--- src/rtl/uart_cmd_parser.sv ---
// Byte-level command parser between the UART receiver and transmitter.
// Decodes "Lhh<CR|LF>" (set LED) and "?<CR|LF>" (query LED) and queues short ASCII replies.
module uart_cmd_parser #(
    parameter int LED_WIDTH      = 6,
    parameter int TIMEOUT_CYCLES = 2700000
) (
    input  logic                 clk,
    input  logic                 rst,
    input  logic [7:0]           rx_data,
    input  logic                 rx_valid,
    output logic [7:0]           tx_data,
    output logic                 tx_valid,
    input  logic                 tx_ready,
    output logic [LED_WIDTH-1:0] led,
    output logic                 cmd_err,
    output logic                 overrun
);

    localparam int TW = $clog2(TIMEOUT_CYCLES + 1);

    typedef enum logic [2:0] {IDLE, L_H1, L_H2, L_TERM, Q_TERM, RESP} state_t;

    state_t               r_state, w_next;
    logic [LED_WIDTH-1:0] r_led;
    logic [3:0]           r_hi, r_lo;
    logic [7:0]           r_q0, r_q1, r_q2;
    logic [1:0]           r_qlen;
    logic [TW-1:0]        r_tcnt;
    logic                 r_cmd_err, r_overrun;

    logic [4:0] w_hex;
    logic [3:0] w_nib;
    logic       w_is_hex, w_is_term, w_fits, w_expire, w_waiting, w_pop;
    logic [7:0] w_val, w_led8;
    logic       w_err, w_set_led, w_load_k, w_load_q, w_hi_en, w_lo_en;

    // Returns {valid, nibble} for an ASCII hex digit.
    function automatic logic [4:0] hex_decode(input logic [7:0] c);
        if (c >= 8'h30 && c <= 8'h39)
            return {1'b1, c[3:0]};
        else if ((c >= 8'h41 && c <= 8'h46) || (c >= 8'h61 && c <= 8'h66))
            return {1'b1, c[3:0] + 4'd9};
        else
            return 5'b0;
    endfunction

    function automatic logic [7:0] hex_char(input logic [3:0] n);
        if (n < 4'd10)
            return 8'h30 + {4'h0, n};
        else
            return 8'h37 + {4'h0, n};
    endfunction

    always_comb begin
        w_hex     = hex_decode(rx_data);
        w_is_hex  = w_hex[4];
        w_nib     = w_hex[3:0];
        w_is_term = (rx_data == 8'h0D) || (rx_data == 8'h0A);
        w_val     = {r_hi, r_lo};
        w_fits    = (w_val >> LED_WIDTH) == 8'd0;
        w_led8    = '0;
        w_led8[LED_WIDTH-1:0] = r_led;
        w_waiting = (r_state == L_H1) || (r_state == L_H2) ||
                    (r_state == L_TERM) || (r_state == Q_TERM);
        // A byte landing on the expiry cycle wins over the timeout.
        w_expire  = (r_tcnt == TW'(TIMEOUT_CYCLES - 1)) && !rx_valid;
        w_pop     = (r_state == RESP) && tx_ready;
    end

    always_ff @(posedge clk) begin
        if (rst)
            r_state <= IDLE;
        else
            r_state <= w_next;
    end

    always_comb begin
        w_next    = r_state;
        w_err     = 1'b0;
        w_set_led = 1'b0;
        w_load_k  = 1'b0;
        w_load_q  = 1'b0;
        w_hi_en   = 1'b0;
        w_lo_en   = 1'b0;
        case (r_state)
            IDLE: begin
                if (rx_valid) begin
                    if (rx_data == 8'h4C)      w_next = L_H1;
                    else if (rx_data == 8'h3F) w_next = Q_TERM;
                    else if (!w_is_term)       w_err  = 1'b1;
                end
            end
            L_H1: begin
                if (rx_valid) begin
                    if (w_is_hex) begin
                        w_hi_en = 1'b1;
                        w_next  = L_H2;
                    end else begin
                        w_err = 1'b1;
                    end
                end else if (w_expire) begin
                    w_next = IDLE;
                end
            end
            L_H2: begin
                if (rx_valid) begin
                    if (w_is_hex) begin
                        w_lo_en = 1'b1;
                        w_next  = L_TERM;
                    end else begin
                        w_err = 1'b1;
                    end
                end else if (w_expire) begin
                    w_next = IDLE;
                end
            end
            L_TERM: begin
                if (rx_valid) begin
                    if (w_is_term && w_fits) begin
                        w_set_led = 1'b1;
                        w_load_k  = 1'b1;
                        w_next    = RESP;
                    end else begin
                        w_err = 1'b1;
                    end
                end else if (w_expire) begin
                    w_next = IDLE;
                end
            end
            Q_TERM: begin
                if (rx_valid) begin
                    if (w_is_term) begin
                        w_load_q = 1'b1;
                        w_next   = RESP;
                    end else begin
                        w_err = 1'b1;
                    end
                end else if (w_expire) begin
                    w_next = IDLE;
                end
            end
            RESP: begin
                if (w_pop && r_qlen == 2'd1) w_next = IDLE;
            end
            default: w_next = IDLE;
        endcase
        if (w_err) w_next = RESP;
    end

    always_ff @(posedge clk) begin
        if (rst) begin
            r_led     <= '0;
            r_hi      <= '0;
            r_lo      <= '0;
            r_q0      <= '0;
            r_q1      <= '0;
            r_q2      <= '0;
            r_qlen    <= '0;
            r_tcnt    <= '0;
            r_cmd_err <= 1'b0;
            r_overrun <= 1'b0;
        end else begin
            r_cmd_err <= w_err;
            if (r_state == RESP && rx_valid) r_overrun <= 1'b1;
            if (w_hi_en)   r_hi  <= w_nib;
            if (w_lo_en)   r_lo  <= w_nib;
            if (w_set_led) r_led <= w_val[LED_WIDTH-1:0];
            if (rx_valid || !w_waiting)
                r_tcnt <= '0;
            else
                r_tcnt <= r_tcnt + TW'(1);
            // Reply queue: r_q0 is always the byte on offer; accepts shift it down.
            if (w_err) begin
                r_q0   <= 8'h45;
                r_qlen <= 2'd1;
            end else if (w_load_k) begin
                r_q0   <= 8'h4B;
                r_qlen <= 2'd1;
            end else if (w_load_q) begin
                r_q0   <= hex_char(w_led8[7:4]);
                r_q1   <= hex_char(w_led8[3:0]);
                r_q2   <= 8'h0A;
                r_qlen <= 2'd3;
            end else if (w_pop) begin
                r_q0   <= r_q1;
                r_q1   <= r_q2;
                r_qlen <= r_qlen - 2'd1;
            end
        end
    end

    always_comb begin
        tx_valid = (r_state == RESP);
        tx_data  = r_q0;
        led      = r_led;
        cmd_err  = r_cmd_err;
        overrun  = r_overrun;
    end

endmodule
--- config.mk ---
export PLATFORM = ihp-sg13g2
export DESIGN_NAME = uart_cmd_parser
export DESIGN_NICKNAME = d
export VERILOG_FILES = /design/src/rtl/uart_cmd_parser.sv
export SDC_FILE = /design/constraint.sdc
export NUM_CORES = 1
export LEC_CHECK = 0
export ABC_AREA = 1
export ABC_CLOCK_PERIOD_IN_PS = 3000
export BUFFER_PORTS_ARGS = -buffer_cell sg13g2_buf_2
export CORE_MARGIN = 20
export CORE_UTILIZATION = 60
export CTS_CLUSTER_SIZE = 8
export DETAILED_ROUTE_END_ITERATION = 7
export GPL_ROUTABILITY_DRIVEN = 0
export PLACE_DENSITY = 0.84
export REMOVE_ABC_BUFFERS = 1
export SETUP_SLACK_MARGIN = 0.05
export SYNTH_ARGS = -nofsm -noshare
export SYNTH_HDL_FRONTEND = slang
export SYNTH_SLANG_ARGS = --single-unit
export TNS_END_PERCENT = 50
--- constraint.sdc ---
create_clock -name clk -period 3 [get_ports clk]
set_input_delay 0.3 -clock clk [delete_from_list [all_inputs] [get_ports clk]]
set_output_delay 0.3 -clock clk [all_outputs]
set_load 0.1 [all_outputs]
==> results.json, run 1 <==
{
  "status": "finished clean",
  "ys_ff_latch": 56,
  "crit_path_top_delay_cell": "nand4_1",
  "grt_pass1_wl_mm": 14.4,
  "setup_tns_ns": 0,
  "worstPathCellList": "nand2_2 > nor3_2 > nand4_1 > nor3_2 > nand4_1 > nor3_2 > nand4_1 > nor3_2 > nand2_2 > nand2b_2 > nor2b_2",
  "grt_usage": 0.0688,
  "initial_core_util": 0.630,
  "clkPwrFrac": 0.148,
  "drv_fanout": 0,
  "rsz0062_at_grt": "false",
  "fin_crit_ns": 1.77,
  "dieArea_um2": 18100,
  "switching_share": 0.259,
  "dp_slack_ns": 1.17,
  "max_freq_mhz": 564,
  "clockBufferDepth": 2,
  "internal_power_mw": 1.30,
  "n_antenna_cell": 0,
  "p_per_area_nw_per_um2": 284,
  "skew_ns": 0.00520,
  "wl_metal2_mm": 4.63,
  "root_buffer": "buf_4",
  "final_max_slew_viol_count": 0,
  "pwr-share-seq": 0.636,
  "drc_errors": 0,
  "overflow": 0,
  "holdWs_ns": 0.254,
  "numCtsBuffers": 9,
  "cts_resized": 0,
  "fp.dieW_um": 135,
  "irDropWorstVdd_uv": 3880,
  "syn_area_um2": 5380,
  "fin_crit_sh": 0.591,
  "place_area_um2": 6020,
  "cts_tree": "built",
  "clkLatencyLatePin_ns": 0.23,
  "yosys_warnings": 1,
  "crit_fanout": 4,
  "nets": 481,
  "row_count": 24,
  "worstSetupPathType": "flop to flop",
  "layout-drive-gt1-share": 0.111,
  "p_sw_mw": 0.453,
  "start_kind": "flop",
  "first_pass_iters": 4,
  "setup_slack_ns": 1.23,
  "yosys.area.top_type": "dfrbpq_1",
  "io_pins": 29,
  "slew_headroom": 0.871,
  "place_hpwl_mm": 7.18,
  "synth_top_area_share": 0.510,
  "design_area_um2": 6150,
  "dr_wl_metal4_um": 318,
  "drv_cap": 0,
  "post_cts.repair.setup_buffers": 0,
  "io_buffers": 27,
  "p_leak_nw": 172,
  "final_antenna_net_count": 0,
  "antenna_found_initial": 0,
  "tightest_slew_ns": 0.323,
  "end_kind": "flop",
  "combPwrFrac": 0.216,
  "die_h_um": 135,
  "vias": 2608,
  "power_mw": 1.75,
  "syn_to_final_growth_pct": 14.4,
  "postSynthAreaPerCell_um2": 14.3,
  "worstPathRequired_ns": 3.11,
  "cts.sinks": 56,
  "post_drt_wl_per_cell_um": 18.9,
  "viasPerCell": 5.58,
  "path_clk_slew_ns": 0.05,
  "setup_viol": 0,
  "hold_buffers": 0,
  "slowest_delay_ns": 0.24,
  "r2r_setup_slack_ns": 1.23,
  "fp.coreArea_um2": 8530,
  "yosys-top-cells-area": "dfrbpq_1, a21oi_1, inv_1",
  "hold_violations": 0,
  "grt_pass1_vias": 2566,
  "cpMostUsedCell": "nor3_2",
  "hold_path_class": "primary input to flop",
  "ys_seq_area_frac": 0.510,
  "first_iter_violations": 124,
  "metal3_length_mm": 3.88,
  "drt_wl_total_mm": 8.82,
  "taps": 0,
  "ys_types": 27,
  "h-tree-depth": 3,
  "grt_max_degree": 9,
  "synth_cells": 376,
  "worstPathArrival_ns": 1.88
}
[power by group through the flow]
stage	registers, mW	clock network (mW)	logic, mW
floorplan	1.20	0	0.211
global placement	1.12	0	0.365
detailed placement	1.13	0	0.373
CTS	1.11	0.268	0.375
global route	1.11	0.295	0.414
finish	1.11	0.258	0.378
[synth_stat cells]
cell type   n
inv_1      65
dfrbpq_1   56
nor2_1     47
a21oi_1    40
o21ai_1    35
nand2_1    32
nor3_1     29
nand3_1    12
nor2b_1     9
buf_1       8
nand2_2     6
nand4_1     6
a22oi_1     5
nor3_2      5
a21o_1      3
nand2b_1    3
nor4_1      3
a221oi_1    2
nor2b_2     2
and2_1      1
nand2b_2    1
nand3b_1    1
nor2_2      1
nor4_2      1
tiehi       1
tielo       1
xnor2_1     1
[worst max-delay path: cells and delay by family (launching register included)]
family | cells | cell delay, ns
simple gates | 11 | 1.43
flops | 1 | 0.21
[cell type report]
class	count	area [µm²]
Inverter	65	354
Tie cell	57	414
Timing Repair Buffer	35	303
Sequential cell	56	2740
Multi-Input combinational cell	245	2210
Clock buffer	9	131
Fill cell	417	2380
[flip-flops by register name (all words and copies together) (netlist names), 2 cells and up]
signal and cells:
r_tcnt 22, r_state 3, r_hi 4, tx_data 6, r_lo 4, led 6
r_q1 6, r_qlen 2
[layer usage]
metal / vias to the layer above / GRT usage / part of all wire
Metal3: 70 / 0.109 / 0.44
Metal2: 1137 / 0.175 / 0.52
Metal4: 0 / 0 / 0.036
Metal1: 1401 / - / -
Metal5: - / 0 / 0
[metrics by stage]
step | util | std cells
floorplan | - | 423
global placement | 0.706 | 458
detailed placement | 0.706 | 458
CTS | 0.721 | 467
global route | 0.721 | 467
finish | 0.721 | 467
[kinds of logic (layout without fill, tap and decap cells)]
kind of cell,after synthesis,in the layout,share of synthesized area
and+or+nand+nor,159,159,0.259
AOI/OAI and AO/OA,85,85,0.149
xor gates and xnor gates,1,1,0.00270
buffers and inverters,73,109,0.0766
other,2,57,0.00270
DFF,56,56,0.510
[worst paths after layout]
kind	start	end	depth (start not counted)
min reg2reg	r_tcnt[0]	r_tcnt[0]	1
max	r_tcnt[0]	r_tcnt[21]	11
min	rst	r_q1[2]	2
max reg2reg	r_tcnt[0]	r_tcnt[21]	11
[cell usage in the layout (no fill, tap or decap), drive strengths merged, types with 12 or more instances in the layout]
cell	n
inv	65
dfrbpq	56
tiehi	56
nor2	48
buf	44
a21oi	40
nand2	38
o21ai	35
nor3	34
nand3	12
Power figures use the tool's default switching activity.
==> run 2, diff against run 1 <==
--- a/config.mk
+++ b/config.mk
@@ -6,14 +6,14 @@
 export NUM_CORES = 1
 export LEC_CHECK = 0
 export ABC_AREA = 1
-export ABC_CLOCK_PERIOD_IN_PS = 3000
+export ABC_CLOCK_PERIOD_IN_PS = 1700
 export BUFFER_PORTS_ARGS = -buffer_cell sg13g2_buf_2
 export CORE_MARGIN = 20
-export CORE_UTILIZATION = 60
+export CORE_UTILIZATION = 59
 export CTS_CLUSTER_SIZE = 8
 export DETAILED_ROUTE_END_ITERATION = 7
 export GPL_ROUTABILITY_DRIVEN = 0
-export PLACE_DENSITY = 0.84
+export PLACE_DENSITY = 0.83
 export REMOVE_ABC_BUFFERS = 1
 export SETUP_SLACK_MARGIN = 0.05
 export SYNTH_ARGS = -nofsm -noshare
==> constraint.sdc (replaced) <==
create_clock -name clk -period 1.7 [get_ports clk]
set_input_delay 0.17 -clock clk [delete_from_list [all_inputs] [get_ports clk]]
set_output_delay 0.17 -clock clk [all_outputs]
set_load 0.1 [all_outputs]
==> results.json, run 2 (synthesized netlist as in run 1, its figures left out) <==
{
  "vias": 2731,
  "worstPathCellList": "nand2_2 > nor3_2 > buf_1 > nand4_1 > nor3_2 > nand4_1 > nor3_2 > nand4_1 > nor3_2 > nand2_2 > nand2b_2 > nor2b_2",
  "crit_path_top_delay_cell": "dfrbpq_2",
  "nets": 506,
  "grt_pass1_vias": 2681,
  "hold_violations": 0,
  "io_pins": 29,
  "internal_power_mw": 2.30,
  "pwr-share-seq": 0.633,
  "die_h_um": 135,
  "n_antenna_cell": 0,
  "path_clk_slew_ns": 0.05,
  "drt_wl_total_mm": 9.37,
  "metal3_length_mm": 4.02,
  "post_drt_wl_per_cell_um": 19.0,
  "regArea_um2": 2750,
  "syn_to_final_growth_pct": 18.8,
  "layout-drive-gt1-share": 0.132,
  "tightest_slew_ns": 0.329,
  "path_delay_family": "simple AND/OR/NAND/NOR gates",
  "grt_max_degree": 9,
  "p_sw_mw": 0.799,
  "r2r_setup_slack_ns": -0.06,
  "drv_fanout": 0,
  "max_freq_mhz": 567,
  "switching_share": 0.258,
  "fillers": 440,
  "drc_errors": 0,
  "initial_core_util": 0.624,
  "start_kind": "flop",
  "mostFrequentLayoutCells": "inv_1, tiehi, dfrbpq_1, nor2_1, a21oi_1",
  "first_pass_iters": 4,
  "hold_path_class": "primary input to flop",
  "root_buffer": "buf_4",
  "critical_path_buf_inv_count": 1,
  "row_count": 24,
  "io_buffers": 27,
  "setup_slack_ns": -0.0633,
  "worstPathArrival_ns": 1.88,
  "overflow": 0,
  "status": "complete, but fails checks",
  "end_kind": "flop",
  "worstSetupPathType": "flop to flop",
  "p_leak_nw": 160,
  "fin_crit_ns": 1.76,
  "viasPerCell": 5.55,
  "hold_buffers": 0,
  "setup_viol": 2,
  "worstPathRequired_ns": 1.82,
  "cts.sinks": 56,
  "clkPwrFrac": 0.147,
  "slew_headroom": 0.869,
  "stdcell_count": 492,
  "crit_fanout": 4,
  "largest_reg_flops": 22,
  "combPwrFrac": 0.220,
  "taps": 0,
  "fp.coreArea_um2": 8620,
  "grt_usage": 0.0730,
  "rsz0062_at_grt": "true",
  "clkLatencyLatePin_ns": 0.24,
  "antenna_found_initial": 0,
  "numCtsBuffers": 9,
  "h-tree-depth": 3,
  "multi_input_area_um2": 2250,
  "cts_tree": "built",
  "layout_commonest_cell": "inv_1",
  "first_iter_violations": 128,
  "p_per_area_nw_per_um2": 485,
  "slowest_delay_ns": 0.20,
  "fin_crit_sh": 1.04,
  "clockBufferDepth": 2,
  "final_antenna_net_count": 0,
  "wl_metal2_mm": 5.01,
  "skew_ns": 0.00511,
  "dieArea_um2": 18400,
  "irDropWorstVdd_uv": 3150,
  "cpMostUsedCell": "nor3_2",
  "drv_cap": 0,
  "place_hpwl_mm": 7.38,
  "power_mw": 3.10,
  "dr_wl_metal4_um": 340,
  "largest-register": "r_tcnt",
  "placed_cells": 468,
  "grt_pass1_wl_mm": 15.3,
  "violations": "setup timing",
  "fp.dieW_um": 135,
  "final_max_slew_viol_count": 0
}
## run 2: power by group through the flow
stage          logic (mW)  clock network [mW]  registers (mW)
6_report            0.683               0.455            1.96
5_1_grt             0.748               0.511            1.97
4_1_cts             0.673               0.469            1.96
3_5_place_dp        0.670                   0            1.99
3_3_place_gp        0.664                   0            1.99
2_1_floorplan       0.373                   0            2.11
## run 2: per-stage QoR
step / hold slack, ns / cell area, µm² / worst slack, ns / TNS, ns / util
2_1_floorplan: 0.223 / 5720 / -0.587 / -6.92 / -
6_report: 0.117 / 6390 / -0.0633 / -0.0883 / 0.741
3_5_place_dp: 0.281 / 6100 / -0.0289 / -0.0609 / 0.707
3_3_place_gp: 0.269 / 6100 / -0.00283 / -0.00296 / 0.707
5_1_grt: 0.104 / 6390 / -0.194 / -0.594 / 0.741
4_1_cts: 0.110 / 6240 / 0.0133 / 0 / 0.724
## run 2: final cells by class
type,count,area share
inverters,65,0.0565
tie cells,57,0.0648
clock buffers,9,0.0204
multi-input cells,245,0.352
flip-flops and latches,56,0.430
repair buffers,60,0.0764
## run 2: timing repair
item	CTS	global route
setup endpoints to repair	2	10
endpoints found under the hold margin	0	0
gates resized for setup	0	14
pin swaps	1	15
setup buffers	2	14
## run 2: layer usage
layer / vias to the layer above / track usage / share of wire
Metal5: - / 0 / 0
Metal4: 0 / 0.00156 / 0.036
Metal3: 84 / 0.112 / 0.43
Metal2: 1191 / 0.188 / 0.53
Metal1: 1456 / - / -
## run 2: final timing paths
| path | end | cells after the start | start |
|---|---|---|---|
| setup / recovery | r_tcnt[21] | 12 | r_tcnt[0] |
| setup reg to reg | r_tcnt[21] | 12 | r_tcnt[0] |
| hold reg to reg | r_tcnt[0] | 1 | r_tcnt[0] |
| hold / removal | r_q1[0] | 2 | rst |
==> run 3, diff against run 2 <==
--- a/config.mk
+++ b/config.mk
@@ -5,7 +5,6 @@
 export SDC_FILE = /design/constraint.sdc
 export NUM_CORES = 1
 export LEC_CHECK = 0
-export ABC_AREA = 1
 export ABC_CLOCK_PERIOD_IN_PS = 1700
 export BUFFER_PORTS_ARGS = -buffer_cell sg13g2_buf_2
 export CORE_MARGIN = 20
==> results.json, run 3 <==
{
  "status": "finished clean",
  "crit_path_top_delay_cell": "nor4_2",
  "slew_headroom": 0.817,
  "mostFrequentLayoutCells": "dfrbpq_1, tiehi, nor2_1, nand2_1, a21oi_1",
  "nets": 450,
  "crit_fanout": 5,
  "row_count": 24,
  "place_hpwl_mm": 7.12,
  "first_pass_iters": 4,
  "die_h_um": 136,
  "overflow": 0,
  "drc_errors": 0,
  "worstPathCellList": "and4_2 > nand4_1 > nor4_2 > nand4_1 > xor2_1 > nor2_2",
  "grt_max_degree": 9,
  "worstPathRequired_ns": 1.81,
  "cts_tree": "built",
  "synth_top_area_share": 0.500,
  "cpMostUsedCell": "nand4_1",
  "drt_wl_total_mm": 8.86,
  "yosys.area.top_type": "dfrbpq_1",
  "taps": 0,
  "p_leak_nw": 175,
  "synth_xor_area_frac": 0.0662,
  "setup_tns_ns": 0,
  "largest_reg_flops": 22,
  "postSynthAreaPerCell_um2": 16.1,
  "path_clk_slew_ns": 0.05,
  "ys_types": 33,
  "p_per_area_nw_per_um2": 399,
  "synth-simple-area-share": 0.291,
  "hold_buffers": 0,
  "rsz0062_at_grt": "false",
  "worstSetupPathType": "flop to flop",
  "drv_cap": 0,
  "io_buffers": 27,
  "ys_seq_area_frac": 0.500,
  "fp.dieW_um": 136,
  "ys_ff_latch": 56,
  "synthMuxAreaShare": 0.0199,
  "grt_usage": 0.0686,
  "yosys-top-cells-area": "dfrbpq_1, nor2_1, a21oi_1",
  "fp.coreArea_um2": 8710,
  "antenna_found_initial": 0,
  "clkLatencyLatePin_ns": 0.23,
  "hold_path_class": "primary input to flop",
  "final_antenna_net_count": 0,
  "end_kind": "flop",
  "yosysMostFrequentCell": "dfrbpq_1",
  "initial_core_util": 0.630,
  "cts_resized": 0,
  "hold_violations": 0,
  "max_freq_mhz": 713,
  "irDropWorstVdd_uv": 5550,
  "first_iter_violations": 122,
  "cts.sinks": 56,
  "viasPerCell": 5.66,
  "yosys_warnings": 1,
  "vias": 2466,
  "io_pins": 29,
  "synth_ff_type": "dfrbpq_1",
  "setup_viol": 0,
  "synth_commonest_cells": "dfrbpq_1, nor2_1, nand2_1",
  "syn_to_final_growth_pct": 14.6,
  "design_area_um2": 6290,
  "layout-drive-gt1-share": 0.0986,
  "slowest_delay_ns": 0.29,
  "synth_comb_area_leader": "simple AND/OR/NAND/NOR gates",
  "n_antenna_cell": 0,
  "clockBufferDepth": 2,
  "fin_crit_sh": 0.825,
  "largest-register": "r_tcnt",
  "place_area_um2": 6150,
  "dieArea_um2": 18600,
  "synth-compound-area-share": 0.0844,
  "numCtsBuffers": 9,
  "post_cts.repair.setup_buffers": 0,
  "start_kind": "flop",
  "root_buffer": "buf_4",
  "drv_fanout": 0,
  "syn_area_um2": 5480,
  "tightest_slew_ns": 0.460,
  "grt_pass1_wl_mm": 14.6,
  "worstPathArrival_ns": 1.51,
  "grt_pass1_vias": 2609,
  "fin_crit_ns": 1.40,
  "skew_ns": 0.00640,
  "h-tree-depth": 3,
  "post_drt_wl_per_cell_um": 20.3,
  "final_max_slew_viol_count": 0,
  "synth_cells": 340
}
run 3: cell types whose count changed after synthesis, sizes merged, moves of 5 or more:
cell	delta
a21oi	-11
a221oi	+5
and2	+11
buf	+9
inv	-54
mux2	+6
nand2	-8
nand4	+5
nor3	-14
nor4	+6
o21ai	-28
or2	+7
xnor2	+12
xor2	+12
run 3: cell type report:
type	instances	area (µm²)
inverters	11	59.9
flip-flops and latches	56	2740
repair buffers	49	406
fillers	417	2420
multi-input cells	254	2530
tie cells	57	414
clock buffers	9	131
run 3: per-stage QoR:
step / worst slack (ns) / util / hold WS (ns) / power (mW) / std cells
final: 0.297 / 0.722 / 0.119 / 2.50 / 436
after global routing: 0.146 / 0.722 / 0.118 / 2.58 / 436
after CTS: 0.276 / 0.722 / 0.116 / 2.51 / 436
after detailed placement: 0.190 / 0.707 / 0.287 / 2.07 / 427
after global placement: 0.278 / 0.707 / 0.272 / 2.06 / 427
after floorplan: 0.270 / - / 0.223 / 2.00 / 378
run 3: path summary, 6_finish.rpt:
kind	startpoint	slack, ns	endpoint	cells after the start
max	r_tcnt[0]	0.30	r_tcnt[21]	6
min	rst	0.12	r_hi[1]	2
max reg2reg	r_tcnt[0]	0.30	r_tcnt[21]	6
min reg2reg	overrun	0.30	overrun	2
run 3: layer usage:
layer / up-vias / wire length (µm) / GRT usage / share of wire
Metal2: 1078 / 4710 / 0.170 / 0.53
Metal5: - / 0 / 0 / 0
Metal3: 35 / 3940 / 0.111 / 0.44
Metal1: 1353 / - / - / -
Metal4: 0 / 211 / 0 / 0.024
run 3: report_power, final:
group / total [mW] / switching (mW) / internal, mW
registers: 1.82 / 0.0159 / 1.81
clock network: 0.457 / 0.261 / 0.196
logic: 0.224 / 0.159 / 0.0644
run 3: critical path, delay by kind of cell, from the launching register on:
kind	cells	cell delay, ns
simple gates	5	0.94
flops	1	0.23
xor+xnor	1	0.14
run 3: cells by family (layout without fill, tap and decap cells):
family / after synthesis / count (layout)
AO/OA/AOI/OAI: 46 / 46
XOR/XNOR: 25 / 25
buffers and inverters: 28 / 69
flip-flops: 56 / 56
multiplexers: 6 / 6
other: 2 / 57
AND/OR/NAND/NOR: 177 / 177
